File: config.mk
export PLATFORM = ihp-sg13g2
export DESIGN_NAME = sequence_playback_flat
export DESIGN_NICKNAME = d
export VERILOG_FILES = /design/src/rtl/sequence_playback_if.sv /design/src/rtl/sequence_playback.sv /design/src/flat_wrapper.sv
export SDC_FILE = /design/constraint.sdc
export NUM_CORES = 1
export LEC_CHECK = 0
export BUFFER_PORTS_ARGS = -buffer_cell sg13g2_buf_4
export CAP_MARGIN = 30
export CORE_MARGIN = 20
export CORE_UTILIZATION = 37
export CTS_CLUSTER_DIAMETER = 40
export DETAILED_ROUTE_END_ITERATION = 8
export PLACE_DENSITY = 0.6
export REMOVE_ABC_BUFFERS = 1
export SYNTH_ARGS = -nofsm -noshare
export SYNTH_HDL_FRONTEND = slang
export SYNTH_SLANG_ARGS = --single-unit
File: constraint.sdc
create_clock -name clk -period 2.3 [get_ports clk]
set_clock_uncertainty 0.2 [all_clocks]
set_input_delay 0.115 -clock clk [delete_from_list [all_inputs] [get_ports clk]]
set_output_delay 0.115 -clock clk [all_outputs]
set_load 0.1 [all_outputs]
File: src/rtl/sequence_playback_if.sv
// Read-side BRAM mux port: ownership handshake plus address/data/wren/q.
// The playback block uses the master view; the mux or memory uses the slave view.
interface sequence_playback_if;
    logic       mem_req;
    logic       mem_grant;
    logic [4:0] address;
    logic [3:0] data;
    logic       wren;
    logic [3:0] q;

    modport master (
        output mem_req, address, data, wren,
        input  mem_grant, q
    );

    modport slave (
        input  mem_req, address, data, wren,
        output mem_grant, q
    );
endinterface

File: src/rtl/sequence_playback.sv
// Plays the stored colour sequence one symbol at a time with on/off timing.
// Optional PLAYBACK_ABORT_EN adds an abort input that returns to IDLE at once.
module sequence_playback #(
    parameter int ON_CYCLES    = 25000000,
    parameter int OFF_CYCLES   = 12500000,
    parameter int READ_LATENCY = 1
) (
    input  logic        clk,
    input  logic        reset,
    input  logic        start,
    input  logic [5:0]  length,
`ifdef PLAYBACK_ABORT_EN
    input  logic        abort,
`endif
    sequence_playback_if.master mem,
    output logic [3:0]  symbol,
    output logic        symbol_valid,
    output logic        busy,
    output logic        done
);

    localparam int MAX_CYC = (ON_CYCLES > OFF_CYCLES) ? ON_CYCLES : OFF_CYCLES;
    localparam int CW      = $clog2(MAX_CYC + 1);

    typedef enum logic [2:0] {
        IDLE, REQ, ADDR, WAIT, SHOW, GAP, FIN
    } state_t;

    state_t          state, state_n;
    logic [4:0]      index, index_n;
    logic [5:0]      len, len_n;
    logic [CW-1:0]   cnt, cnt_n;
    logic [1:0]      wcnt, wcnt_n;
    logic [3:0]      sym, sym_n;
    logic            stop;
    logic            last;

`ifdef PLAYBACK_ABORT_EN
    assign stop = abort;
`else
    assign stop = 1'b0;
`endif

    assign last         = ({1'b0, index} == (len - 6'd1));
    assign mem.data     = 4'd0;
    assign mem.wren     = 1'b0;
    assign symbol       = sym;
    assign symbol_valid = (state == SHOW);
    assign busy         = (state != IDLE);

    always_ff @(posedge clk) begin
        if (reset) begin
            state <= IDLE;
            index <= '0;
            len   <= '0;
            cnt   <= '0;
            wcnt  <= '0;
            sym   <= '0;
        end else begin
            state <= state_n;
            index <= index_n;
            len   <= len_n;
            cnt   <= cnt_n;
            wcnt  <= wcnt_n;
            sym   <= sym_n;
        end
    end

    always_comb begin
        state_n     = state;
        index_n     = index;
        len_n       = len;
        cnt_n       = cnt;
        wcnt_n      = wcnt;
        sym_n       = sym;
        mem.mem_req = 1'b0;
        mem.address = '0;
        done        = 1'b0;

        unique case (state)
            IDLE: begin
                if (start && !stop) begin
                    len_n   = (length > 6'd32) ? 6'd32 : length;
                    index_n = '0;
                    state_n = (length == 6'd0) ? FIN : REQ;
                end
            end
            REQ: begin
                mem.mem_req = 1'b1;
                if (mem.mem_grant)
                    state_n = ADDR;
            end
            ADDR: begin
                mem.mem_req = 1'b1;
                mem.address = index;
                if (!mem.mem_grant) begin
                    state_n = REQ;
                end else begin
                    wcnt_n  = 2'(READ_LATENCY);
                    state_n = WAIT;
                end
            end
            WAIT: begin
                mem.mem_req = 1'b1;
                mem.address = index;
                // A grant loss on the capture cycle still discards the read.
                if (!mem.mem_grant) begin
                    state_n = REQ;
                end else if (wcnt == 2'd1) begin
                    sym_n   = mem.q;
                    cnt_n   = CW'(ON_CYCLES - 1);
                    state_n = SHOW;
                end else begin
                    wcnt_n = wcnt - 2'd1;
                end
            end
            SHOW: begin
                if (cnt == '0) begin
                    sym_n   = '0;
                    cnt_n   = CW'(OFF_CYCLES - 1);
                    state_n = GAP;
                end else begin
                    cnt_n = cnt - 1'b1;
                end
            end
            GAP: begin
                if (cnt == '0) begin
                    if (last) begin
                        state_n = FIN;
                    end else begin
                        index_n = index + 5'd1;
                        state_n = REQ;
                    end
                end else begin
                    cnt_n = cnt - 1'b1;
                end
            end
            FIN: begin
                done    = 1'b1;
                state_n = IDLE;
            end
            default: state_n = IDLE;
        endcase

        if (stop && state != IDLE) begin
            state_n = IDLE;
            sym_n   = '0;
        end
    end

endmodule
File: src/flat_wrapper.sv
// flat-port wrapper written by rule: the top's interface ports become plain ports
module sequence_playback_flat 
#(
    parameter int ON_CYCLES    = 25000000,
    parameter int OFF_CYCLES   = 12500000,
    parameter int READ_LATENCY = 1
)
  (clk, reset, start, length, symbol, symbol_valid, busy, done, mem_mem_req, mem_address, mem_data, mem_wren, mem_mem_grant, mem_q);
  sequence_playback_if mem_i ();
  input  logic clk;
  input  logic reset;
  input  logic start;
  input  logic [5:0] length;
  output logic [3:0] symbol;
  output logic symbol_valid;
  output logic busy;
  output logic done;
  output wire logic [$bits(mem_i.mem_req)-1:0] mem_mem_req;
  output wire logic [$bits(mem_i.address)-1:0] mem_address;
  output wire logic [$bits(mem_i.data)-1:0] mem_data;
  output wire logic [$bits(mem_i.wren)-1:0] mem_wren;
  input wire logic [$bits(mem_i.mem_grant)-1:0] mem_mem_grant;
  input wire logic [$bits(mem_i.q)-1:0] mem_q;
  assign mem_mem_req = mem_i.mem_req;
  assign mem_address = mem_i.address;
  assign mem_data = mem_i.data;
  assign mem_wren = mem_i.wren;
  assign mem_i.mem_grant = mem_mem_grant;
  assign mem_i.q = mem_q;
  sequence_playback #(.ON_CYCLES(ON_CYCLES), .OFF_CYCLES(OFF_CYCLES), .READ_LATENCY(READ_LATENCY)) u_core (.clk(clk), .reset(reset), .start(start), .length(length), .mem(mem_i), .symbol(symbol), .symbol_valid(symbol_valid), .busy(busy), .done(done));
endmodule
==> out/results.ini, run 1 <==
[outcome]
status = finished, final reports clean

[sta]
setup_violations = 0
fin_crit_ns = 1.94
maxSlewHeadroom_pct = 86.3
post-route-period-util_pct = 84.4
worst_pin_slew_ns = 0.343
setup_tns_ns = 0
final-max-slew-violation-count = 0
rsz0062_at_grt = false
hold_violations = 0
setup_ws_ns = 0.359
drv_fanout = 0
max_freq_mhz = 515

[cts]
cts_root_buf = buf_4
clockBufferDepth = 2
clock_latency_ns = 0.23
cts_htree_levels = 3
cts_sinks = 45
postCtsSetupBuffers = 0
path_clk_slew_ns = 0.05
cts_tree = built
cts_buffers = 9

[placed_design]
port_buffers = 26
gp_congestion = 0.480
dpl.cell_count = 434
dp_worst_setup_slack_ns = 0.351
dpl.hpwl_um = 7940

[routing]
route.metal4.wl_um = 206
wl_um = 10200
num_vias = 2728
ant_nets = 0
first_iter_violations = 170
highest_layer = Metal4
avgViaCountPerCell = 5.96
routedWlPerCell_um = 22.3
wl_metal3_um = 4680
remaining_drc_errors = 0
metal2_length_um = 5350
dr.pass1.iters = 4

[critical_path]
critPathLaunchType = register
endpoint_kind = register
crit_required_ns = 2.21
crit_type = register to register
worstPathMaxFanout = 8
worstPathArrival_ns = 1.85

[global_routing]
grt_max_degree = 9
grt_pass1_vias = 2787
grt_pass1_wl_um = 16800
grt_overflow = 0
grt_antenna_before_repair = 0
grtUsageTotal_pct = 5.93

[yosys]
yosysTopAreaCell = dfrbpq_1
synth_area_um2 = 5160
synth_seq_cells = 45
ys_dominant_reg_cell = dfrbpq_1
yosysMostFrequentCell = dfrbpq_1
ys_seq_area_share_pct = 42.7
synth_cells = 364
ys_top_cells_by_area = dfrbpq_1, a21oi_1, o21ai_1
synth_cell_types = 33
ys.warnings.count = 1
avgSynthCellArea_um2 = 14.2
synth_top_cell_area_share_pct = 42.7
yosys-top-cells-count = dfrbpq_1, nor2_1, a21oi_1

[final_layout]
fillCellCount = 831
fin_util_pct = 46.3
n_antenna_cell = 0
instances_no_fill = 458
syn_to_final_growth_pct = 19.6
drive_gt1_share_pct = 8.52
finalNetCount = 471

[floorplanning]
core.rowCount = 30
io_pins = 32
fp.dieArea_um2 = 25000
start_util_pct = 38.7
tap_cells = 0
core_um2 = 13300
chipHeight_um = 158
die_width_um = 158

[pwr]
power.density_nw_per_um2 = 290
p_leak_uw = 0.469
ir_worst_vdd_uv = 5490

[worst_hold_path]
hp-class = input pin to register

[flow_run]
drv_cap = 0

## cell type report
type,instances,area [um2],area share [%]
multi-input cells,274,2640,42.8
tie cells,50,363,5.88
inverters,21,114,1.85
flip-flops and latches,45,2200,35.7
clock buffers,9,131,2.12
repair buffers,56,704,11.4
clock inverters,3,16.3,0.264
## layer usage
metal / vias up / GRT usage, %
Metal5: - / 0
Metal4: 0 / 0.0371
Metal3: 42 / 9.63
Metal2: 1225 / 14.6
Metal1: 1461 / -
## flip-flops by register name (all words and copies together) (netlist names)
signal         flops
u_core.cnt        25
u_core.len         6
u_core.index       5
u_core.symbol      4
u_core.state       3
u_core.wcnt        2
## layout by cell type, fill, tap and decap left out, types with 3 or more instances in the layout
| cell type | instances |
|---|---|
| or3_1 | 3 |
| nand2_1 | 28 |
| a221oi_1 | 9 |
| nand4_1 | 5 |
| a21o_1 | 4 |
| a21oi_1 | 37 |
| nor4_2 | 3 |
| a22oi_1 | 8 |
| nor3_1 | 27 |
| and3_1 | 5 |
| dlygate4sd3_1 | 12 |
| dfrbpq_1 | 45 |
| tielo | 5 |
| nor2_1 | 40 |
| buf_4 | 35 |
| inv_1 | 24 |
| tiehi | 45 |
| and4_1 | 3 |
| nand3_1 | 11 |
| nor2b_1 | 5 |
| nand2b_1 | 5 |
| buf_1 | 18 |
| nand3b_1 | 11 |
| and2_1 | 13 |
| or2_1 | 5 |
| o21ai_1 | 33 |
| nor4_1 | 11 |
## logic make-up after synthesis
family | after synthesis | synth area share [%]
compound gates | 92 | 17.8
flops | 45 | 42.7
mux | 2 | 0.703
simple gates | 176 | 31.6
buf+inv | 43 | 5.80
other cells | 2 | 0.281
xor+xnor | 4 | 1.12
## metrics by stage
stage	total power, uW	hold slack (ns)	cell area (um2)
floorplan	1360	-0.0323	5330
global placement	1460	0.105	5830
detailed placement	1460	0.111	5830
CTS	1800	0.0206	6180
global route	1870	0.0583	6180
finish	1790	0.0339	6180
## critical path, cell delays in order, from the launching register on
cell      delay [ns]
dfrbpq_1        0.22
nor4_2          0.33
and4_1          0.28
a21oi_2         0.17
buf_1           0.18
nor2_1          0.22
o21ai_1         0.12
a21oi_1         0.09
## final timing paths
path	slack, ns	endpoint	cells after the start	from
setup / recovery	0.36	u_core.cnt[6]	7	u_core.cnt[19]
hold / removal	0.03	u_core.len[5]	4	start
setup reg to reg	0.36	u_core.cnt[6]	7	u_core.cnt[19]
hold reg to reg	0.12	u_core.symbol[1]	2	u_core.symbol[1]
## what timing repair did
action                                 in CTS  in global routing
resized for setup                           0                  0
hold buffers                               12                  0
endpoints found under the hold margin      13                  0
## report_power, final
group          total, uW  switching, uW  internal [uW]
registers           1110           20.0           1090
clock network        327            179            148
logic                350            233            117
Note: power is estimated with default switching activity, not from simulation.
==> run 2, diff against run 1 <==
==> constraint.sdc (replaced) <==
create_clock -name clk -period 1.8 [get_ports clk]
set_clock_uncertainty 0.2 [all_clocks]
set_input_delay 0.09 -clock clk [delete_from_list [all_inputs] [get_ports clk]]
set_output_delay 0.09 -clock clk [all_outputs]
set_load 0.1 [all_outputs]
==> run 2 against run 1 <==
Net effect:
- fmax rose by 14%
- total power grew 29%
- worst hold slack lost 0.019 ns
- final cell count increased by 4.6%
- final area up 3.5%
- global-route usage up 0.061 points
- clock power rose by 27%
- worst setup slack worse by 0.25 ns
- combinational power rose by 36%
- largest cell class unchanged
==> out/results.ini, run 2 (synthesis gave the netlist of run 1 again) <==
[routing]
num_vias = 2867  ; was 2728
remaining_drc_errors = 0  ; unchanged
wl_metal3_um = 4730  ; was 4680 um
metal2_length_um = 5410  ; was 5350 um
ant_nets = 0  ; unchanged
wl_um = 10700  ; was 10200 um
routedWlPerCell_um = 22.3  ; about the same
route.metal4.wl_um = 533  ; was 206 um
highest_layer = Metal4  ; unchanged
avgViaCountPerCell = 5.99  ; was 5.96
dr.pass1.iters = 4  ; unchanged
first_iter_violations = 169  ; was 170

[critical_path]
worstReg2RegStart = u_core.cnt[2]  ; was u_core.cnt[19]
slowest_stage = and4_2  ; was nor4_2
critPathLaunchType = register  ; unchanged
crit_type = register to register  ; unchanged
rrSetupSlack_ns = 0.10  ; was 0.36 ns
crit_chain = nor4_1, and4_2, a21oi_2, or2_1, buf_1, o21ai_1, a221oi_1  ; was nor4_2, and4_1, a21oi_2, buf_1, nor2_1, o21ai_1, a21oi_1
worstPathMaxFanout = 7  ; was 8
endpoint_kind = register  ; unchanged
crit_required_ns = 1.70  ; was 2.21 ns
worstPathArrival_ns = 1.59  ; was 1.85 ns
r2r-end = u_core.cnt[21]  ; was u_core.cnt[6]
ff2ff_path_depth = 7  ; unchanged
cp_slowest_stage_delay_ns = 0.31  ; was 0.33 ns

[sta]
fin_crit_ns = 1.70  ; was 1.94 ns
worst_pin_slew_ns = 0.342  ; was 0.343 ns
setup_violations = 0  ; unchanged
drv_fanout = 0  ; unchanged
hold_violations = 0  ; unchanged
max_freq_mhz = 590  ; was 515 MHz
setup_ws_ns = 0.105  ; was 0.359 ns
fin_worst_hold_slack_ns = 0.0146  ; was 0.0339 ns
post-route-period-util_pct = 94.2  ; was 84.4%
final-max-slew-violation-count = 0  ; unchanged
maxSlewHeadroom_pct = 86.4  ; was 86.3%

[final_layout]
design_area_um2 = 6390  ; was 6180 um2
syn_to_final_growth_pct = 23.8  ; was 19.6%
n_antenna_cell = 0  ; unchanged
drive_gt1_share_pct = 9.19  ; was 8.52%
finalNetCount = 492  ; was 471
top_regs = u_core.cnt (25), u_core.len (6), u_core.index (5)  ; unchanged
largest_reg_flops = 25  ; unchanged
regMostFlops = u_core.cnt  ; unchanged
layout_common_cells = dfrbpq_1, tiehi, nor2_1  ; unchanged
instances_no_fill = 479  ; was 458

[outcome]
status = finished, final reports clean  ; unchanged

[global_routing]
grtUsageTotal_pct = 5.99  ; was 5.93%
grt_pass1_wl_um = 17100  ; was 16800 um
grt_overflow = 0  ; unchanged
grt_antenna_before_repair = 0  ; unchanged
grt_pass1_vias = 2903  ; was 2787
grt_max_degree = 9  ; unchanged

[pwr]
switching_share_pct = 24.0  ; was 24.1%
switching_power_uw = 554  ; was 432 uW
total_power_uw = 2310  ; was 1790 uW
ir_worst_vdd_uv = 3610  ; was 5490 uV
p_clk_share_pct = 17.9  ; was 18.3%
seqPwrFrac_pct = 61.4  ; was 62.1%
p_int_uw = 1760  ; was 1360 uW
power.density_nw_per_um2 = 361  ; was 290 nW/um2
pwr-share-comb_pct = 20.6  ; was 19.6%
p_leak_uw = 0.455  ; was 0.469 uW

[cts]
cts_tree = built  ; unchanged
postCtsSetupBuffers = 0  ; unchanged
path_clk_slew_ns = 0.05  ; about the same
cts_buffers = 9  ; unchanged
cts_htree_levels = 3  ; unchanged
clockBufferDepth = 2  ; unchanged
cts_sinks = 45  ; unchanged
cts_root_buf = buf_4  ; unchanged
clock_latency_ns = 0.23  ; about the same

[worst_hold_path]
hp-class = input pin to register  ; unchanged
hold_start = start  ; unchanged
hold_end = u_core.len[5]  ; unchanged
min_path_cells = 4  ; unchanged

[floorplanning]
io_pins = 32  ; unchanged
tap_cells = 0  ; unchanged
fp.dieArea_um2 = 25000  ; unchanged
core.rowCount = 30  ; unchanged
die_width_um = 158  ; unchanged
core_um2 = 13300  ; unchanged
start_util_pct = 38.7  ; unchanged
chipHeight_um = 158  ; unchanged

[placed_design]
postPlaceCellArea_um2 = 5950  ; was 5830 um2
dpl.cell_count = 450  ; was 434
dpl.hpwl_um = 8360  ; was 7940 um
dp_worst_setup_slack_ns = 0.0883  ; was 0.351 ns
gp_congestion = 0.482  ; was 0.480
port_buffers = 26  ; unchanged

[flow_run]
drv_cap = 0  ; unchanged

==> run 2: worst max-delay path, delay by kind of cell, from the launching register on <==
kind,cells,cell delay (ns)
compound gates,3,0.26
buf+inv,1,0.16
flops,1,0.21
simple gates,3,0.75
==> run 2: layout make-up <==
class	count	area, um2
multi-input cells	274	2660
repair buffers	77	907
fillers	833	6940
clock buffers	9	131
tie cells	50	363
flip-flops and latches	45	2200
clock inverters	3	16.3
inverters	21	114
==> run 2: worst max path at each step <==
stage               startpoint  slack, ns  depth (start not counted)                to
3_3_place_gp    u_core.cnt[12]       0.11                          8    u_core.cnt[20]
3_5_place_dp    u_core.cnt[12]       0.09                          8    u_core.cnt[21]
4_1_cts         u_core.cnt[12]       0.08                          8    u_core.cnt[21]
5_1_grt          u_core.cnt[2]      -0.01                          7    u_core.cnt[21]
2_1_floorplan  u_core.state[1]      -0.29                          6  u_core.symbol[0]
6_report         u_core.cnt[2]       0.10                          7    u_core.cnt[21]
==> run 2: per-stage QoR <==
step,setup TNS [ns],util (%)
2_1_floorplan,-1.18,-
3_3_place_gp,0,44.7
3_5_place_dp,0,44.7
4_1_cts,0,47.8
5_1_grt,-0.00989,47.9
6_report,0,47.9
==> run 2: power groups by stage <==
stage	Clock, uW	Sequential (uW)	Combinational, uW
6_report	414	1420	477
2_1_floorplan	0	1440	300
3_3_place_gp	0	1440	445
3_5_place_dp	0	1440	448
4_1_cts	433	1420	474
5_1_grt	462	1420	525
==> run 2: repair_timing <==
action	4_1_cts	5_1_grt
resized for setup	0	2
setup endpoints to repair	0	3
hold buffers	17	0
endpoints found under the hold margin	24	0
==> run 2: per-layer routing <==
metal / track usage [%] / vias up
Metal5: 0 / -
Metal4: 0.0557 / 0
Metal3: 9.69 / 85
Metal2: 14.8 / 1276
Metal1: - / 1506
==> run 3, diff against run 2 <==
--- a/config.mk
+++ b/config.mk
@@ -5,7 +5,7 @@
 export SDC_FILE = /design/constraint.sdc
 export NUM_CORES = 1
 export LEC_CHECK = 0
-export BUFFER_PORTS_ARGS = -buffer_cell sg13g2_buf_4
+export BUFFER_PORTS_ARGS = -buffer_cell sg13g2_buf_2
 export CAP_MARGIN = 30
 export CORE_MARGIN = 20
 export CORE_UTILIZATION = 37
==> run 3 against run 2 <==
Net effect:
- clock-buffer cell count is the same
- largest power group unchanged
- core utilization down 0.94 points
- critical endpoint is now u_core.cnt[20]
- final cell count unchanged
- first-iteration DRC count decreased by 11%
- sequential share of layout area is 0.69 points higher
==> out/results.ini, run 3 (synthesis gave the netlist of run 1 again) <==
[global_routing]
grtUsageTotal_pct = 6.13  ; was 5.99%
grt_antenna_before_repair = 0  ; unchanged
grt_pass1_wl_um = 17400  ; was 17100 um
grt_overflow = 0  ; unchanged
grt_max_degree = 9  ; unchanged
grt_pass1_vias = 2859  ; was 2903

[cts]
cts_buffers = 9  ; unchanged
postCtsSetupBuffers = 0  ; unchanged
cts_htree_levels = 3  ; unchanged
cts_sinks = 45  ; unchanged
cts_root_buf = buf_4  ; unchanged
clockBufferDepth = 2  ; unchanged
cts_tree = built  ; unchanged
path_clk_slew_ns = 0.05  ; about the same
clock_latency_ns = 0.24  ; was 0.23 ns

[pwr]
p_clk_share_pct = 18.3  ; was 17.9%
switching_power_uw = 562  ; was 554 uW
power.density_nw_per_um2 = 368  ; was 361 nW/um2
switching_share_pct = 24.4  ; was 24.0%
pwr-share-comb_pct = 20.1  ; was 20.6%
seqPwrFrac_pct = 61.6  ; was 61.4%
p_leak_uw = 0.464  ; was 0.455 uW
ir_worst_vdd_uv = 4380  ; was 3610 uV
p_int_uw = 1740  ; was 1760 uW

[sta]
hold_violations = 0  ; unchanged
fin_worst_hold_slack_ns = 0.0646  ; was 0.0146 ns
setup_violations = 0  ; unchanged
fin_crit_ns = 1.72  ; was 1.70 ns
post-route-period-util_pct = 95.5  ; was 94.2%
max_freq_mhz = 582  ; was 590 MHz
worst_pin_slew_ns = 0.339  ; was 0.342 ns
maxSlewHeadroom_pct = 86.5  ; was 86.4%
drv_fanout = 0  ; unchanged
final-max-slew-violation-count = 0  ; unchanged
rsz0062_at_grt = false

[floorplanning]
die_width_um = 158  ; unchanged
fp.dieArea_um2 = 25000  ; unchanged
core.rowCount = 30  ; unchanged
start_util_pct = 38.7  ; unchanged
io_pins = 32  ; unchanged
tap_cells = 0  ; unchanged
chipHeight_um = 158  ; unchanged
core_um2 = 13300  ; unchanged

[critical_path]
endpoint_kind = register  ; unchanged
cp_slowest_stage_delay_ns = 0.30  ; was 0.31 ns
critical-path-top-delay-family = simple AND/OR/NAND/NOR gates  ; unchanged
worstPathArrival_ns = 1.61  ; was 1.59 ns
crit_type = register to register  ; unchanged
worstReg2RegStart = u_core.cnt[5]  ; was u_core.cnt[2]
r2r-end = u_core.cnt[20]  ; was u_core.cnt[21]
critPathLaunchType = register  ; unchanged
critPathBufInv = 0  ; was 1
rrSetupSlack_ns = 0.08  ; was 0.10 ns
crit_chain = nor4_2, and4_2, nand2_1, nor3_1, o21ai_1, a221oi_1  ; was nor4_1, and4_2, a21oi_2, or2_1, buf_1, o21ai_1, a221oi_1
crit_required_ns = 1.70  ; about the same
ff2ff_path_depth = 6  ; was 7
worstPathMaxFanout = 7  ; unchanged
slowest_stage = and4_2  ; unchanged

[worst_hold_path]
hold_end = u_core.len[2]  ; was u_core.len[5]
min_path_cells = 4  ; unchanged
hold_start = start  ; unchanged
hp-class = input pin to register  ; unchanged

[placed_design]
port_buffers = 26  ; unchanged
dpl.hpwl_um = 8210  ; was 8360 um
gp_congestion = 0.486  ; was 0.482
dpl.cell_count = 449  ; was 450

[routing]
avgViaCountPerCell = 5.92  ; was 5.99
remaining_drc_errors = 0  ; unchanged
num_vias = 2837  ; was 2867
wl_um = 10800  ; was 10700 um
route.metal4.wl_um = 337  ; was 533 um
first_iter_violations = 151  ; was 169
dr.pass1.iters = 4  ; unchanged
wl_metal3_um = 4880  ; was 4730 um
metal2_length_um = 5610  ; was 5410 um
ant_nets = 0  ; unchanged
routedWlPerCell_um = 22.6  ; was 22.3 um

[final_layout]
n_antenna_cell = 0  ; unchanged
instances_no_fill = 479  ; unchanged
layout_common_cells = dfrbpq_1, tiehi, nor2_1  ; unchanged
syn_to_final_growth_pct = 21.4  ; was 23.8%
regMostFlops = u_core.cnt  ; unchanged
finalNetCount = 492  ; unchanged
fin_util_pct = 47.0  ; was 47.9%
largest_reg_flops = 25  ; unchanged
drive_gt1_share_pct = 9.39  ; was 9.19%
top_regs = u_core.cnt (25), u_core.len (6), u_core.index (5)  ; unchanged

[flow_run]
drv_cap = 0  ; unchanged

[outcome]
status = finished, final reports clean  ; unchanged

[run 3: cell types whose count changed in the layout (fill, tap and decap cells not counted)]
cell | previous run | this run
buf_1 | 31 | 30
nor3_2 | 0 | 1
buf_4 | 35 | 9
nor3_1 | 27 | 26
buf_2 | 3 | 29
dlygate4sd3_1 | 17 | 18
[run 3: power by group through the flow]
stage / sequential [uW] / combinational [uW] / clock [uW]
floorplan: 1440 / 300 / 0
global placement: 1440 / 425 / 0
detailed placement: 1440 / 429 / 0
CTS: 1420 / 459 / 446
global route: 1420 / 507 / 479
finish: 1420 / 464 / 422
[run 3: routing by layer]
metal	part of all wire (%)	vias to the layer above	global-route usage, %
Metal5	0	-	0
Metal4	3.1	0	0.0186
Metal3	45	59	9.81
Metal2	52	1276	15.3
Metal1	-	1502	-
[run 3: final cells by class]
cell class | instances | area (um2)
fill | 820 | 7070
multi-input combinational | 274 | 2660
sequential | 45 | 2200
timing repair buffer | 77 | 775
tie | 50 | 363
clock buffer | 9 | 131
inverter | 21 | 114
clock inverter | 3 | 16.3
[run 3: worst max path at each step]
stage	startpoint	to	slack, ns	cells after the start
2_1_floorplan	u_core.state[1]	u_core.symbol[0]	-0.29	6
3_3_place_gp	u_core.cnt[2]	u_core.cnt[21]	0.05	7
3_5_place_dp	u_core.cnt[2]	u_core.cnt[21]	0.05	7
4_1_cts	u_core.cnt[15]	u_core.cnt[21]	0.04	7
5_1_grt	u_core.cnt[5]	u_core.cnt[0]	0.005	7
6_report	u_core.cnt[5]	u_core.cnt[20]	0.08	6
[run 3: repair_timing]
item | in CTS | in global routing
resized for setup | 0 | 3
setup endpoints to repair | 0 | 9
endpoints found under the hold margin | 13 | 0
hold buffers | 18 | 0
[run 3: per-stage QoR]
step                      instance area [um2]  setup TNS, ns  setup slack [ns]  power [uW]
after floorplan                          5330          -1.18            -0.292        1740
after global placement                   5810              0            0.0459        1860
after detailed placement                 5810              0            0.0521        1870
after CTS                                6250              0            0.0439        2320
after global routing                     6270              0           0.00451        2410
final                                    6270              0            0.0817        2310
[run 3: worst min-delay path, delay by kind of cell]
| kind | cells | cell delay, ns |
|---|---|---|
| AO/OA/AOI/OAI | 1 | 0.06 |
| buffers and inverters | 1 | 0.06 |
| AND/OR/NAND/NOR | 2 | 0.22 |
